File: config.mk
export PLATFORM = ihp-sg13g2
export DESIGN_NAME = pwm_multichannel
export DESIGN_NICKNAME = d
export VERILOG_FILES = /design/src/rtl/pwm_pkg.sv /design/src/rtl/pwm_timebase.sv /design/src/rtl/pwm_multichannel.sv
export SDC_FILE = /design/constraint.sdc
export NUM_CORES = 1
export LEC_CHECK = 0
export BUFFER_PORTS_ARGS = -buffer_cell sg13g2_buf_2
export CAP_MARGIN = 20
export CORE_ASPECT_RATIO = 1.4
export CORE_MARGIN = 20
export CORE_UTILIZATION = 35
export DETAILED_ROUTE_END_ITERATION = 16
export PLACE_DENSITY_LB_ADDON = 0.1
export SLEW_MARGIN = 10
export SYNTH_ARGS = -nofsm -noshare
export SYNTH_HDL_FRONTEND = slang
export SYNTH_SLANG_ARGS = --single-unit
export TNS_END_PERCENT = 100
File: constraint.sdc
create_clock -name clk -period 3.6 [get_ports clk]
set_clock_uncertainty 0.1 [all_clocks]
set_input_delay 0.54 -clock clk [delete_from_list [all_inputs] [get_ports clk]]
set_output_delay 0.54 -clock clk [all_outputs]
set_load 0.05 [all_outputs]
File: src/rtl/pwm_pkg.sv
// Shared constants for the multichannel PWM peripheral:
// register map, CTRL bit positions, mode and direction encodings.
package pwm_pkg;

    localparam int ADDR_CTRL      = 'h00;
    localparam int ADDR_PRESCALE  = 'h01;
    localparam int ADDR_TOP       = 'h02;
    localparam int ADDR_DUTY_BASE = 'h10;

    localparam int CTRL_EN_BIT   = 0;
    localparam int CTRL_MODE_BIT = 1;

    localparam logic MODE_EDGE   = 1'b0;
    localparam logic MODE_CENTRE = 1'b1;

    localparam logic DIR_UP   = 1'b0;
    localparam logic DIR_DOWN = 1'b1;

endpackage

File: src/rtl/pwm_timebase.sv
// PWM timebase: prescaler, edge/centre counter, update event
// and the registered period_start pulse.
module pwm_timebase
    import pwm_pkg::*;
#(
    parameter int CNT_W = 8
) (
    input  logic             clk,
    input  logic             rst,
    input  logic             en,
    input  logic             mode,
    input  logic [CNT_W-1:0] prescale,
    input  logic [CNT_W-1:0] top,
    output logic [CNT_W-1:0] cnt,
    output logic             update,
    output logic             period_start
);

    logic [CNT_W-1:0] presc;
    logic             dir;
    logic             tick;

    assign tick = en && (presc == prescale);

    // In centre mode the event is the tick that would bring the
    // count back down to 0; TOP=1 reaches that point while counting up.
    always_comb begin
        update = 1'b0;
        if (tick) begin
            unique case (mode)
                MODE_EDGE: update = (cnt == top);
                MODE_CENTRE: begin
                    if (top == '0)
                        update = 1'b1;
                    else if (dir == DIR_DOWN)
                        update = (cnt <= CNT_W'(1));
                    else
                        update = (top == CNT_W'(1)) && (cnt == top);
                end
                default: update = 1'b0;
            endcase
        end
    end

    always_ff @(posedge clk) begin
        if (rst) begin
            presc        <= '0;
            cnt          <= '0;
            dir          <= DIR_UP;
            period_start <= 1'b0;
        end else begin
            period_start <= update;
            if (!en) begin
                presc <= '0;
                cnt   <= '0;
                dir   <= DIR_UP;
            end else begin
                presc <= tick ? '0 : presc + CNT_W'(1);
                if (update) begin
                    cnt <= '0;
                    dir <= DIR_UP;
                end else if (tick) begin
                    if (mode == MODE_EDGE) begin
                        cnt <= cnt + CNT_W'(1);
                    end else if (dir == DIR_UP) begin
                        if (cnt == top) begin
                            dir <= DIR_DOWN;
                            cnt <= cnt - CNT_W'(1);
                        end else begin
                            cnt <= cnt + CNT_W'(1);
                        end
                    end else begin
                        cnt <= cnt - CNT_W'(1);
                    end
                end
            end
        end
    end

endmodule

File: src/rtl/pwm_multichannel.sv
// Multichannel PWM: pending/active register file with
// period-boundary shadowing and per-channel comparators.
module pwm_multichannel
    import pwm_pkg::*;
#(
    parameter int NUM_CH = 16,
    parameter int CNT_W  = 8,
    parameter int ADDR_W = 5
) (
    input  logic              clk,
    input  logic              rst,
    input  logic              cfg_we,
    input  logic [ADDR_W-1:0] cfg_addr,
    input  logic [CNT_W-1:0]  cfg_wdata,
    output logic [CNT_W-1:0]  cfg_rdata,
    input  logic [NUM_CH-1:0] ch_out_en,
    input  logic [NUM_CH-1:0] ch_pwm_en,
    output logic [NUM_CH-1:0] pwm_out,
    output logic              period_start
);

    logic             en;
    logic             pend_mode;
    logic             act_mode;
    logic [CNT_W-1:0] pend_presc;
    logic [CNT_W-1:0] act_presc;
    logic [CNT_W-1:0] pend_top;
    logic [CNT_W-1:0] act_top;
    logic [CNT_W-1:0] pend_duty [NUM_CH];
    logic [CNT_W-1:0] act_duty  [NUM_CH];

    logic             sel_ctrl;
    logic             sel_presc;
    logic             sel_top;
    logic [NUM_CH-1:0] sel_duty;

    logic [CNT_W-1:0] cnt;
    logic             update;

    assign sel_ctrl  = (cfg_addr == ADDR_W'(ADDR_CTRL));
    assign sel_presc = (cfg_addr == ADDR_W'(ADDR_PRESCALE));
    assign sel_top   = (cfg_addr == ADDR_W'(ADDR_TOP));

    always_comb begin
        for (int i = 0; i < NUM_CH; i++) begin
            sel_duty[i] = (cfg_addr == ADDR_W'(ADDR_DUTY_BASE + i));
        end
    end

    always_comb begin
        cfg_rdata = '0;
        unique case (1'b1)
            sel_ctrl:  cfg_rdata = CNT_W'({pend_mode, en});
            sel_presc: cfg_rdata = pend_presc;
            sel_top:   cfg_rdata = pend_top;
            default:   cfg_rdata = '0;
        endcase
        for (int i = 0; i < NUM_CH; i++) begin
            if (sel_duty[i]) cfg_rdata = pend_duty[i];
        end
    end

    always_ff @(posedge clk) begin
        if (rst) begin
            en         <= 1'b0;
            pend_mode  <= MODE_EDGE;
            pend_presc <= '0;
            pend_top   <= '1;
            for (int i = 0; i < NUM_CH; i++) begin
                pend_duty[i] <= '0;
            end
        end else if (cfg_we) begin
            if (sel_ctrl) begin
                en        <= cfg_wdata[CTRL_EN_BIT];
                pend_mode <= cfg_wdata[CTRL_MODE_BIT];
            end
            if (sel_presc) pend_presc <= cfg_wdata;
            if (sel_top)   pend_top   <= cfg_wdata;
            for (int i = 0; i < NUM_CH; i++) begin
                if (sel_duty[i]) pend_duty[i] <= cfg_wdata;
            end
        end
    end

    // Actives follow pending freely while disabled, otherwise only
    // at the update event (a coinciding write lands one period later).
    always_ff @(posedge clk) begin
        if (rst) begin
            act_mode  <= MODE_EDGE;
            act_presc <= '0;
            act_top   <= '1;
            for (int i = 0; i < NUM_CH; i++) begin
                act_duty[i] <= '0;
            end
        end else if (!en || update) begin
            act_mode  <= pend_mode;
            act_presc <= pend_presc;
            act_top   <= pend_top;
            for (int i = 0; i < NUM_CH; i++) begin
                act_duty[i] <= pend_duty[i];
            end
        end
    end

    pwm_timebase #(
        .CNT_W(CNT_W)
    ) u_timebase (
        .clk         (clk),
        .rst         (rst),
        .en          (en),
        .mode        (act_mode),
        .prescale    (act_presc),
        .top         (act_top),
        .cnt         (cnt),
        .update      (update),
        .period_start(period_start)
    );

    always_ff @(posedge clk) begin
        if (rst) begin
            pwm_out <= '0;
        end else begin
            for (int i = 0; i < NUM_CH; i++) begin
                pwm_out[i] <= ch_out_en[i] &
                    (~ch_pwm_en[i] | (en & (cnt < act_duty[i])));
            end
        end
    end

endmodule
### Word-level counts from Yosys, hierarchy flattened

Memory sizes are Yosys's and may differ from the RTL's.
Cells that the tools add are included.

| cells by class | value |
|---|---|
| mux-type cells | 127 |
| $mul | 0 |
| divide/modulo/power cells | 0 |
| equality and inequality tests | 21 |
| shift operators | 0 |
| reduce and logical (&&, ||, !) cells | 12 |
| $lt $le $gt $ge | 17 |
| add/sub/neg operators | 3 |
| bitwise logic cells | 98 |

Operators by type and width:

| kind | number |
|---|---|
| 2-to-1 mux 8 bit | 51 |
| less-than comparator 8 bit | 16 |
| == test 5 bit, second input constant | 16 |
| 2-to-1 mux 1 bit | 74 |
| bitwise OR 1 bit | 48 |
| bitwise AND 1 bit | 32 |
| one-hot mux 8 bit (3 select lines) | 1 |
| NOT 1 bit | 18 |
| adder 8 x 1 -> 8 bit, second input constant | 2 |
| == test 8 bit | 2 |
| == test 8 x 1 -> 1 bit, second input constant | 1 |
| less-or-equal comparator 8 x 1 -> 1 bit, second input constant | 1 |
| logical NOT 8 bit | 1 |
| AND reduction 2 bit | 4 |
| subtractor 8 x 1 -> 8 bit, second input constant | 1 |
| OR reduction 3 bit | 2 |
| == test 5 x 1 -> 1 bit, second input constant | 1 |
| == test 5 x 2 -> 1 bit, second input constant | 1 |
| logical NOT 5 bit | 1 |
| logical AND 1 bit | 2 |
| one-hot mux 1 bit (2 select lines) | 1 |
| logical NOT 1 bit | 1 |
| logical OR 1 bit | 1 |

| word-level totals | value |
|---|---|
| memories | 2 |
| input port bits | 48 |
| bits in read-only memories | 0 |
| RAM bits | 256 |
| flip-flop bits (word level) | 69 |
| output and inout bits | 25 |
| bits in latches | 0 |
| logic and storage cells | 292 |

Memory list:

| memory | words | bits a word | read ports | clocked after memory_dff | wr ports | RTL line | text |
|---|---|---|---|---|---|---|---|
| act_duty | 16 | 8 | 16 | 0 | 16 | pwm_multichannel.sv:30 | `logic [CNT_W-1:0] act_duty [NUM_CH];` |
| pend_duty | 16 | 8 | 16 | 0 | 16 | pwm_multichannel.sv:29 | `logic [CNT_W-1:0] pend_duty [NUM_CH];` |

### Longest topological paths before layout

Gate-level depths: netlist (run 1).

| logic depth | value |
|---|---|
| depth in word-level cells | 18 |
| gate-level depth with buffers | 12 |
| depth with buffers taken out | 6 |

### Hierarchy

From an unflattened synthesis (run 1), not the netlist that was laid out.

| unflattened totals | value |
|---|---|
| cell total of the unflattened synthesis | 1903 |
| area total of the unflattened synthesis | 30823.6 sq um |

Modules (own cells, without submodules):

| module | area an instance (sq um) | seq. area each (sq um) | instances | cells each |
|---|---|---|---|---|
| pwm_multichannel | 28432.2 | 15039.6 | 1 | 1751 |
| pwm_timebase | 2391.4 | 881.8 | 1 | 152 |

### Least setup slack after synthesis (run 1)

Ideal clock, no wire load.

| timing path | value |
|---|---|
| path type | input port to output port |
| from | in cfg_addr[2] |
| to | out cfg_rdata[0] |
| path buffers | 4 |
| setup slack | 1.120 ns |
| stages | 9 |
| data required time | 2.960 ns |
| arrival | 1.840 ns |
| path through | buf_1 -> buf_2 -> nand3b_1 -> buf_2 -> nor3_1 -> buf_1 -> a221oi_1 -> and4_1 -> nand4_1 |

| between the ends | value |
|---|---|
| word-level cells in the longest chain between the ends | 18 |
| elaborated cells on any way between the ends | 36 |
| those cells by class | eq/ne: 18; mux: 17; reduce/logical: 1 |

RTL lines:

| what | RTL line | text |
|---|---|---|
| start, declared | pwm_multichannel.sv:13 | `input logic [ADDR_W-1:0] cfg_addr,` |
| == test 5 x 2 -> 1 bit, or another cell as far along | pwm_multichannel.sv:42 | `assign sel_top = (cfg_addr == ADDR_W'(ADDR_TOP));` |
| one-hot mux 8 bit (3 select lines) | pwm_multichannel.sv:52 | `unique case (1'b1)` |
| 2-to-1 mux 8 bit (15 in a row) | pwm_multichannel.sv:59 | `if (sel_duty[i]) cfg_rdata = pend_duty[i];` |
| 2-to-1 mux 8 bit (*) | pwm_multichannel.sv:59 |  |
| end, declared | pwm_multichannel.sv:15 | `output logic [CNT_W-1:0] cfg_rdata,` |

Mark *: on every way between the ends. The rest lies on a longest branch, timed or not.

### Worst setup path after layout (run 1)

| timing path | value |
|---|---|
| from | in cfg_addr[4] |
| to | out cfg_rdata[3] |

Same word-level chain as after synthesis.

==> qor.txt, run 1 <==
Yosys top cell by area: dfrbpq_1
Synth Instances: 2219
Reg2Reg Capture Point: act_duty[0][62]$_SDFFCE_PN0P_
Largest net degree at the start of global routing: 9
Number of global-route vias before repair: 16930
Final Hold Viols: 0
Die area: 124500 um^2
Routed Antenna Nets: 0
Largest family of logic cells by synthesized area: simple AND/OR/NAND/NOR gates
Initial DRC count: 1051
Fin crit share: 83.37%
CP cell instances: buf_2, buf_1, nand2b_1, nor4_1, a22oi_1, and4_1, nand3_1, or2_1, buf_2
Total number of vias: 16720
DIE WIDTH: 304.0 um
DIE HEIGHT: 409.6 um
Register area share after synthesis: 46.63%
Crit path DAT: 2.36 ns
Core area: 96620 um^2
Req. time, crit path: 2.96 ns
Max FO, Critical Path: 8
Port buffer count: 72
Top cells by area in the synthesized netlist: dfrbpq_1 47%, a21oi_1 6.3%, nand3_1 6.1%
Utilization after layout: 40.27%
Clk buf depth: 3
RSZ-0062 raised after global routing: no
Simple-gate share of the synthesized area: 20.80%
Mux share of post-synthesis cell area: 1.063%
Area growth syn-to-layout: 13.94%
I/O Pins: 73
Share of layout cells above drive strength 1: 5.341%
Max-slew violations: 0
Setup TNS: 0 ns
Max_cap viols: 0
Maximum VDD drop: 9.496 mV
Post-DR vias/cell: 6.201
Syn Area/Cell: 15.39 um^2
Setup Fix Bufs, Post-CTS: 0
Post-Syn Area: 34150 um^2
Relative slew slack: 64.10%
Core Rows: 97
TritonCTS clock tree: built
Hold wc startpoint: u_timebase.presc[0]$_SDFF_PP0_
Worst-Skew Late Latency: 0.28 ns
Max-fanout violation count: 0
Final wirelength: 92.76 mm
Synth cell types: 33
Fin crit period: 3.001 ns
Hold_buf cts: 0
Resize count post-CTS: 0
Well Taps: 0
CTS clk-pin slew, worst paths: 0.02 ns
Worst slew pin tran: 0.9001 ns
Initial Utilization: 35.34%
Most frequent cell on the critical path: buf_2
Setup violations, final: 0
Complex-gate fraction of the synthesized area: 19.94%
# DRC: 0
YS warnings: 1
Crit path largest cell delay: 0.74 ns
Initial antenna violation count: 0
First-pass GRT wire length: 133.6 mm
R2r startpoint: u_timebase.cnt[0]$_SDFFE_PP0P_
RePlAce Congestion: 0.5182
Placed cell areas: 36300 um^2
Pleak: 3739 nW
Grt ovf: 0
Xor/xnor share of the synthesized area: 0.9778%
Global Route Usage Sum: 9.678%
Num Clock Sinks: 325
Worst Setup Start Kind: input pin
Worst Hold Path EP: u_timebase.presc[0]$_SDFF_PP0_
Nets: 2738
Root buffer cell: buf_16
Crit Path Category: input pin to primary output
Flop2flop setup slack: 1.19 ns
Hold WC Path Type: register to register
H-tree Lvls: 3
Routed len/inst: 34.41 um
Max Clk Rate: 333.2 MHz
Slowest CP cell: nor4_1
Diode count: 0
Status: complete, no violations
DP Wirelength: 75.67 mm
Pwr Density: 223.0 nW/um^2
Drt pass-1 iters: 5
Top cell type's share of synthesized area: 46.63%
Final instance area: 38910 um^2
Num CTS Buffers: 50
FF-to-FF path depth: 10
CP endpoint kind: primary output
Yosys reg bits: 325
Worst hold path depth: 1
==> cells by family after synthesis <==
kind of cell              count (synthesis)
xor gates and xnor gates                 23
AOI/OAI and AO/OA                       646
buffers and inverters                   391
other                                     1
DFF                                     325
muxes                                    20
and+or+nand+nor                         813
==> synthesized netlist by cell type <==
cell type  number
nor4_1          9
buf_2          48
nand3_1       228
buf_16         12
nor2b_1        43
a21oi_1       236
tiehi           1
and3_1          2
o21ai_1       134
nor3_1         31
inv_1         153
a22oi_1        75
nand2_1       214
a21o_1        155
buf_8          14
or4_1           3
buf_1         126
a221oi_1       46
nor4_2          4
nand2b_1      132
or3_1           3
nand2_2         2
nand3b_1       24
dfrbpq_1      325
or2_1          13
nor2_1         77
and2_1          6
nand4_1        16
buf_4          38
xor2_1         12
xnor2_1        11
mux2_1         20
and4_1          6
==> worst max path at each step <==
stage / depth (start not counted) / endpoint / start / slack (ns)
2_1_floorplan: 9 / cfg_rdata[0] / cfg_addr[2] / 1.12
3_3_place_gp: 9 / cfg_rdata[6] / cfg_addr[4] / 0.75
3_5_place_dp: 9 / cfg_rdata[3] / cfg_addr[4] / 0.68
4_1_cts: 9 / cfg_rdata[3] / cfg_addr[4] / 0.67
5_1_grt: 9 / cfg_rdata[6] / cfg_addr[4] / 0.47
6_report: 9 / cfg_rdata[3] / cfg_addr[4] / 0.60
==> sequential cells by signal, summed over array words and instances (netlist names) <==
register                 cells
act_duty                   128
pend_duty                  128
pwm_out                     16
act_presc                    8
act_top                      8
pend_presc                   8
pend_top                     8
u_timebase.cnt               8
u_timebase.presc             8
act_mode                     1
en                           1
pend_mode                    1
u_timebase.dir               1
u_timebase.period_start      1
==> layout by cell type (no fill, tap or decap) <==
| cell type | Yosys | layout |
|---|---|---|
| dfrbpq_1 | 325 | 325 |
| tiehi | 1 | 325 |
| buf_1 | 126 | 253 |
| a21oi_1 | 236 | 236 |
| nand3_1 | 228 | 228 |
| nand2_1 | 214 | 214 |
| a21o_1 | 155 | 155 |
| inv_1 | 153 | 153 |
| o21ai_1 | 134 | 134 |
| nand2b_1 | 132 | 132 |
| buf_2 | 48 | 79 |
| nor2_1 | 77 | 77 |
| a22oi_1 | 75 | 75 |
| buf_16 | 12 | 57 |
| a221oi_1 | 46 | 46 |
| nor2b_1 | 43 | 43 |
| nor3_1 | 31 | 31 |
| nand3b_1 | 24 | 24 |
| mux2_1 | 20 | 20 |
| nand4_1 | 16 | 16 |
| or2_1 | 13 | 13 |
| xor2_1 | 12 | 12 |
| xnor2_1 | 11 | 11 |
| nor4_1 | 9 | 9 |
| and2_1 | 6 | 6 |
| and4_1 | 6 | 6 |
| nor4_2 | 4 | 4 |
| or3_1 | 3 | 3 |
| or4_1 | 3 | 3 |
| nand2_2 | 2 | 2 |
| and3_1 | 2 | 2 |
| buf_8 | 14 | 2 |
==> final cells by class <==
cell class | count | area (um^2)
Fill cell | 6174 | 57720
Sequential cell | 325 | 15920
Multi-Input combinational cell | 1502 | 14610
Clock buffer | 58 | 2609
Timing Repair Buffer | 333 | 2576
Tie cell | 325 | 2359
Inverter | 153 | 832.8
==> power by group <==
part	total, mW	switching [mW]	internal (mW)
sequential	4.92	0.0173	4.90
clock	3.50	1.18	2.32
combinational	0.257	0.182	0.0739
==> layer usage <==
metal / vias up / wire (um) / GRT usage [%]
Metal5: - / 38 / 0
Metal1: 8483 / - / -
Metal2: 7735 / 45240 / 23.08
Metal4: 12 / 5661 / 1.004
Metal3: 487 / 41820 / 15.53
==> metrics by stage <==
stage,cells,hold slack (ns),power (mW),setup WS [ns]
floorplan,2543,0.1821,5.119,1.120
global placement,2638,0.2260,5.208,0.7519
detailed placement,2638,0.2336,5.207,0.6840
CTS,2696,0.2444,8.709,0.6712
global route,2696,0.2693,8.871,0.4729
finish,2696,0.2367,8.675,0.5987
==> critical path, delay by kind of cell <==
kind	cells	cell delay, ns
AO/OA/AOI/OAI	1	0.22
buffers and inverters	3	0.35
AND/OR/NAND/NOR	5	1.25
Note: power is estimated with default switching activity, not from simulation.
==> inputs of run 2 (changes only) <==
--- a/config.mk
+++ b/config.mk
@@ -5,6 +5,7 @@
 export SDC_FILE = /design/constraint.sdc
 export NUM_CORES = 1
 export LEC_CHECK = 0
+export ABC_AREA = 1
 export BUFFER_PORTS_ARGS = -buffer_cell sg13g2_buf_2
 export CAP_MARGIN = 20
 export CORE_ASPECT_RATIO = 1.4
==> constraint.sdc (replaced) <==
create_clock -name clk -period 2.66 [get_ports clk]
set_clock_uncertainty 0.1 [all_clocks]
set_input_delay 0.399 -clock clk [delete_from_list [all_inputs] [get_ports clk]]
set_output_delay 0.399 -clock clk [all_outputs]
set_load 0.05 [all_outputs]
==> run 2 against run 1 <==
Effect of this change:
- wire length fell by 13%
- synthesized cell count fell by 12%
- power rose by 38%
- count of clock-buffer cells in the layout did not move
- core utilization rose by 0.79 points
- worst hold slack got worse by 0.087 ns
- first-iteration DRC count fell by 17%
- cell count fell by 9.2%
- via count fell by 14%
- worst setup slack got worse by 0.20 ns
- die area fell by 8.6%
- largest power group unchanged
- highest routed layer unchanged
==> qor.txt, run 2 <==
Crit path largest cell delay: 0.39 ns (-0.35 ns)
Pleak: 3364 nW (-10%)
Register area share after synthesis: 51.64% (+5.0 points)
Global Route Usage Sum: 9.234% (-0.44 points)
Share of layout cells above drive strength 1: 11.81% (+6.5 points)
Crit path DAT: 1.77 ns (-0.59 ns)
Total number of vias: 14450 (-14%)
Grt ovf: 0 (unchanged)
Nets: 2490 (-9.1%)
Pwr Density: 334.9 nW/um^2 (+50%)
Synth Instances: 1953 (-12%)
Routed Antenna Nets: 0 (unchanged)
Max FO, Critical Path: 6 (-2)
Routed len/inst: 32.79 um (-4.7%)
YS warnings: 1 (unchanged)
Count leader, synth: nand2_1
Pwr Total: 11.98 mW (+38%)
Fin cells: 2448 (-9.2%)
Commonest non-fill, non-tap cell in the layout: nand2_1
RePlAce Congestion: 0.4997 (-3.6%)
Post-Syn Area: 30840 um^2 (-9.7%)
Top cell type's share of synthesized area: 51.64% (+5.0 points)
Largest net degree at the start of global routing: 9 (unchanged)
Num CTS Buffers: 50 (unchanged)
CP delay by family, top: simple AND/OR/NAND/NOR gates
CP cell instances: buf_2, inv_1, nor2_1, nand2_1, nor2_1, buf_1, nand2_1, nand2_1, a221oi_1, nand4_1, buf_2
Post-DR vias/cell: 5.902 (-4.8%)
Top cells by area in the synthesized netlist: dfrbpq_1 52%, nand2_1 11%, o21ai_1 5.9%
DP Wirelength: 65.26 mm (-14%)
Top post-synthesis cells by count: 462 x nand2_1, 325 x dfrbpq_1, 202 x o21ai_1
Area growth syn-to-layout: 16.02%
Worst slew pin tran: 0.4503 ns (-0.4498 ns)
Die area: 113800 um^2 (-8.6%)
Fin crit share: 85.17%
# DRC: 0 (unchanged)
TritonCTS clock tree: built
Final wirelength: 80.28 mm (-13%)
Well Taps: 0 (unchanged)
Clk buf depth: 3 (unchanged)
Crit path buffers/inverters: 4 (+1)
Number of global-route vias before repair: 14580 (-14%)
Port buffer count: 72 (unchanged)
First-pass GRT wire length: 115.6 mm (-13%)
Relative slew slack: 82.04% (+18 points)
Post-synth top flop: dfrbpq_1
Crit Path Category: input pin to primary output
Setup TNS: 0 ns (unchanged)
DIE WIDTH: 290.9 um (-4.3%)
Max Clk Rate: 441.4 MHz
Synth cell types: 37 (+12%)
Hold_buf cts: 0 (unchanged)
Final Hold Viols: 0 (unchanged)
RSZ-0062 raised after global routing: no
Yosys reg bits: 325 (unchanged)
Max-slew violations: 0 (unchanged)
CP endpoint kind: primary output
Fin crit period: 2.266 ns
Resize count post-CTS: 0 (unchanged)
Max_cap viols: 0 (unchanged)
Setup Fix Bufs, Post-CTS: 0 (unchanged)
Maximum VDD drop: 26.32 mV (+180%)
Placed cell areas: 33170 um^2 (-8.6%)
Core area: 87130 um^2 (-9.8%)
Max-fanout violation count: 0 (unchanged)
Diode count: 0 (unchanged)
Root buffer cell: buf_16
Slowest CP cell: nor2_1
CTS clk-pin slew, worst paths: 0.03 ns (about the same)
Initial Utilization: 35.39% (+0.050 points)
Status: complete, no violations
Yosys top cell by area: dfrbpq_1
Drt pass-1 iters: 5 (unchanged)
H-tree Lvls: 3 (unchanged)
Initial DRC count: 871 (-17%)
Num Clock Sinks: 325 (unchanged)
Placed cells: 2390 (-9.4%)
Core Rows: 92 (-5.2%)
Hold WC Path Type: input pin to register
Initial antenna violation count: 1 (+1)
I/O Pins: 73 (unchanged)
Req. time, crit path: 2.16 ns (-0.80 ns)
Worst Setup Start Kind: input pin
DIE HEIGHT: 391.2 um (-4.5%)
Commonest cells after routing, fill and taps aside: 462 x nand2_1, 325 x dfrbpq_1, 325 x tiehi
Setup violations, final: 0 (unchanged)
Final instance area: 35770 um^2 (-8.0%)
Most frequent cell on the critical path: nand2_1
Worst-Skew Late Latency: 0.29 ns (about the same)
Syn Area/Cell: 15.79 um^2 (+2.6%)
Top flop regs: act_duty x128, pend_duty x128, pwm_out x16
## run 2: cell count changes in the layout (fill, tap and decap cells not counted), sizes merged, moves of 15 or more
cell / delta
a221oi: -34
o21ai: +68
nand3b: -19
nand3: -55
nand2b: -94
nor2b: -24
nor3: -15
nand2: +361
nor2: +19
a21oi: -172
buf: -108
a22oi: +21
a21o: -150
## run 2: path summary, 6_finish.rpt
kind	startpoint	endpoint	slack [ns]	cells after the start
setup / recovery	cfg_addr[1]	cfg_rdata[3]	0.39	11
hold / removal	ch_pwm_en[15]	pwm_out[15]$_SDFF_PP0_	0.15	2
hold reg to reg	act_duty[1][35]$_SDFFCE_PP0P_	act_duty[1][35]$_SDFFCE_PP0P_	0.19	2
setup reg to reg	u_timebase.cnt[1]$_SDFFE_PP0P_	act_duty[1][61]$_SDFFCE_PP0P_	0.73	12
## run 2: final cells by class
cell class / count / area [um^2]
Timing Repair Buffer: 225 / 1796
Inverter: 150 / 878.2
Multi-Input combinational cell: 1365 / 12210
Sequential cell: 325 / 15920
Clock buffer: 58 / 2609
Tie cell: 325 / 2359
Fill cell: 5494 / 51360
## run 2: kinds of logic after synthesis
logic type	synth area share, %
DFF	51.64
AOI/OAI and AO/OA	12.03
buffers and inverters	8.745
xor gates and xnor gates	0.8003
muxes	0.7650
and+or+nand+nor	26.00
other	0.02354
## run 2: where the power goes
part | internal, mW | switching [mW]
sequential | 6.74 | 0.104
clock | 3.14 | 1.58
combinational | 0.124 | 0.291
## run 2: metrics by stage
stage	setup slack, ns	hold WS (ns)	utilization, %
floorplan	0.7185	0.1696	-
global placement	0.4154	0.1834	38.06
detailed placement	0.4058	0.1837	38.06
CTS	0.3979	0.08422	41.06
global route	0.2472	0.08206	41.06
finish	0.3944	0.1495	41.06
## run 2: routing by layer
metal | global-route usage, % | up-vias | routed length (um)
Metal5 | 0 | - | 7
Metal4 | 0.9370 | 8 | 5151
Metal3 | 15.18 | 395 | 36450
Metal2 | 21.52 | 6629 | 38670
Metal1 | - | 7416 | -
==> inputs of run 3 (changes only) <==
--- a/config.mk
+++ b/config.mk
@@ -5,11 +5,9 @@
 export SDC_FILE = /design/constraint.sdc
 export NUM_CORES = 1
 export LEC_CHECK = 0
-export ABC_AREA = 1
 export BUFFER_PORTS_ARGS = -buffer_cell sg13g2_buf_2
 export CAP_MARGIN = 20
 export CORE_ASPECT_RATIO = 1.4
-export CORE_MARGIN = 20
 export CORE_UTILIZATION = 35
 export DETAILED_ROUTE_END_ITERATION = 16
 export PLACE_DENSITY_LB_ADDON = 0.1
==> run 3 against run 2 <==
Effect of this change:
- via count rose by 17%
- sequential power fell by 2.9%
- count of clock-buffer cells in the layout did not move
- combinational power fell by 16%
- first-iteration DRC count rose by 25%
==> qor.txt, run 3 (synthesis gave the netlist of run 1 again) <==
Initial Utilization: 35.34% (-0.050 points)
Core area: 96620 um^2 (+11%)
Worst hold path depth: 2 (unchanged)
CP endpoint kind: primary output
Fin crit period: 2.555 ns (+0.2892 ns)
Req. time, crit path: 2.16 ns (about the same)
Crit path buffers/inverters: 3 (-1)
Initial antenna violation count: 0 (-1)
Max-slew violations: 0 (unchanged)
WHS: 0.1706 ns (+0.02108 ns)
Maximum VDD drop: 5.932 mV (-77%)
Top flop regs: act_duty x128, pend_duty x128, pwm_out x16
DP Wirelength: 76.19 mm (+17%)
Max FO, Critical Path: 8 (+2)
Routed Antenna Nets: 0 (unchanged)
Slowest CP cell: nor3_1
RePlAce Congestion: 0.5213 (+4.3%)
Port buffer count: 72 (unchanged)
CP delay by family, top: simple AND/OR/NAND/NOR gates
Diode count: 0 (unchanged)
Share of layout cells above drive strength 1: 5.932% (-5.9 points)
Resize count post-CTS: 0 (unchanged)
Pleak: 3729 nW (+11%)
Flop2flop setup slack: 0.46 ns (-0.27 ns)
Clk buf depth: 3 (unchanged)
H-tree Lvls: 3 (unchanged)
# DRC: 0 (unchanged)
Hold_buf cts: 0 (unchanged)
Most frequent cell on the critical path: buf_2
DIE HEIGHT: 404.6 um (+3.4%)
Final Hold Viols: 0 (unchanged)
Crit path DAT: 2.06 ns (+0.29 ns)
Hold WC Path Type: input pin to register
Max_cap viols: 0 (unchanged)
Routed len/inst: 34.40 um (+4.9%)
Final wirelength: 93.36 mm (+16%)
First-pass GRT wire length: 134.0 mm (+16%)
Worst-Skew Late Latency: 0.29 ns (about the same)
Setup Fix Bufs, Post-CTS: 0 (unchanged)
Die area: 121000 um^2 (+6.3%)
Grt ovf: 0 (unchanged)
R2r startpoint: u_timebase.cnt[3]$_SDFFE_PP0P_
Fin crit share: 96.05% (+11 points)
Pwr Density: 300.2 nW/um^2 (-10%)
Well Taps: 0 (unchanged)
Setup violations, final: 0 (unchanged)
Largest net degree at the start of global routing: 9 (unchanged)
Worst Setup Start Kind: input pin
Worst Hold Path EP: pwm_out[14]$_SDFF_PP0_
DIE WIDTH: 299.0 um (+2.8%)
FF-to-FF path depth: 10 (-2)
Crit Path Category: input pin to primary output
Hold wc startpoint: ch_pwm_en[14]
TritonCTS clock tree: built
RSZ-0062 raised after global routing: no
Worst slew pin tran: 0.7868 ns (+0.3365 ns)
Num CTS Buffers: 50 (unchanged)
Root buffer cell: buf_16
Commonest cells after routing, fill and taps aside: 325 x dfrbpq_1, 325 x tiehi, 254 x buf_1
Setup TNS: 0 ns (unchanged)
Status: complete, no violations
Reg2Reg Capture Point: act_duty[0][26]$_SDFFCE_PN0P_
Post-DR vias/cell: 6.227 (+5.5%)
Relative slew slack: 68.62% (-13 points)
Core Rows: 97 (+5.4%)
Max Clk Rate: 391.4 MHz (-11%)
Num Clock Sinks: 325 (unchanged)
Nets: 2756 (+11%)
Initial DRC count: 1086 (+25%)
Max-fanout violation count: 0 (unchanged)
Drt pass-1 iters: 4 (-1)
Global Route Usage Sum: 10.01% (+0.77 points)
Crit path largest cell delay: 0.54 ns (+0.15 ns)
CP cell instances: buf_2, buf_1, nand3b_1, nor3_1, a221oi_1, and4_1, nand4_1, buf_2
Area growth syn-to-layout: 14.70%
Total number of vias: 16900 (+17%)
Number of global-route vias before repair: 16790 (+15%)
CTS clk-pin slew, worst paths: 0.02 ns (about the same)
I/O Pins: 73 (unchanged)
-- run 3: layout make-up --
type / instances / area [um^2]
inverter: 153 / 832.8
multi-input combinational: 1502 / 14610
clock buffer: 58 / 2609
fill: 6157 / 57460
tie: 325 / 2359
sequential: 325 / 15920
timing repair buffer: 351 / 2836
-- run 3: worst max path at each step --
stage / from / to / slack, ns / cells after the start
finish: cfg_addr[4] / cfg_rdata[0] / 0.11 / 8
global route: cfg_addr[4] / cfg_rdata[0] / 0.009 / 8
CTS: cfg_addr[4] / cfg_rdata[0] / 0.17 / 8
detailed placement: cfg_addr[4] / cfg_rdata[0] / 0.17 / 8
global placement: cfg_addr[4] / cfg_rdata[0] / 0.20 / 8
floorplan: cfg_addr[2] / cfg_rdata[0] / 0.46 / 9
-- run 3: where the power goes --
group / internal, mW / switching (mW)
Sequential: 6.63 / 0.0235
Combinational: 0.102 / 0.247
Clock: 3.14 / 1.61
Total: 9.87 / 1.88
-- run 3: stage by stage --
stage,power (mW),setup slack (ns),util (%),cell area (um^2),instances
2_1_floorplan,6.928,0.4622,-,36500,2543
3_3_place_gp,7.048,0.1952,37.83,36560,2656
3_5_place_dp,7.049,0.1700,37.83,36560,2656
4_1_cts,11.79,0.1658,40.53,39170,2714
5_1_grt,12.01,0.008695,40.53,39170,2714
6_report,11.76,0.1051,40.53,39170,2714
-- run 3: metal layers --
layer	part of all wire, %	up-vias	track usage [%]	wire (um)
Metal4	5.9	8	0.8412	5517
Metal3	45	478	16.33	42280
Metal5	0.036	-	0	34
Metal1	-	8546	-	-
Metal2	49	7869	23.54	45530
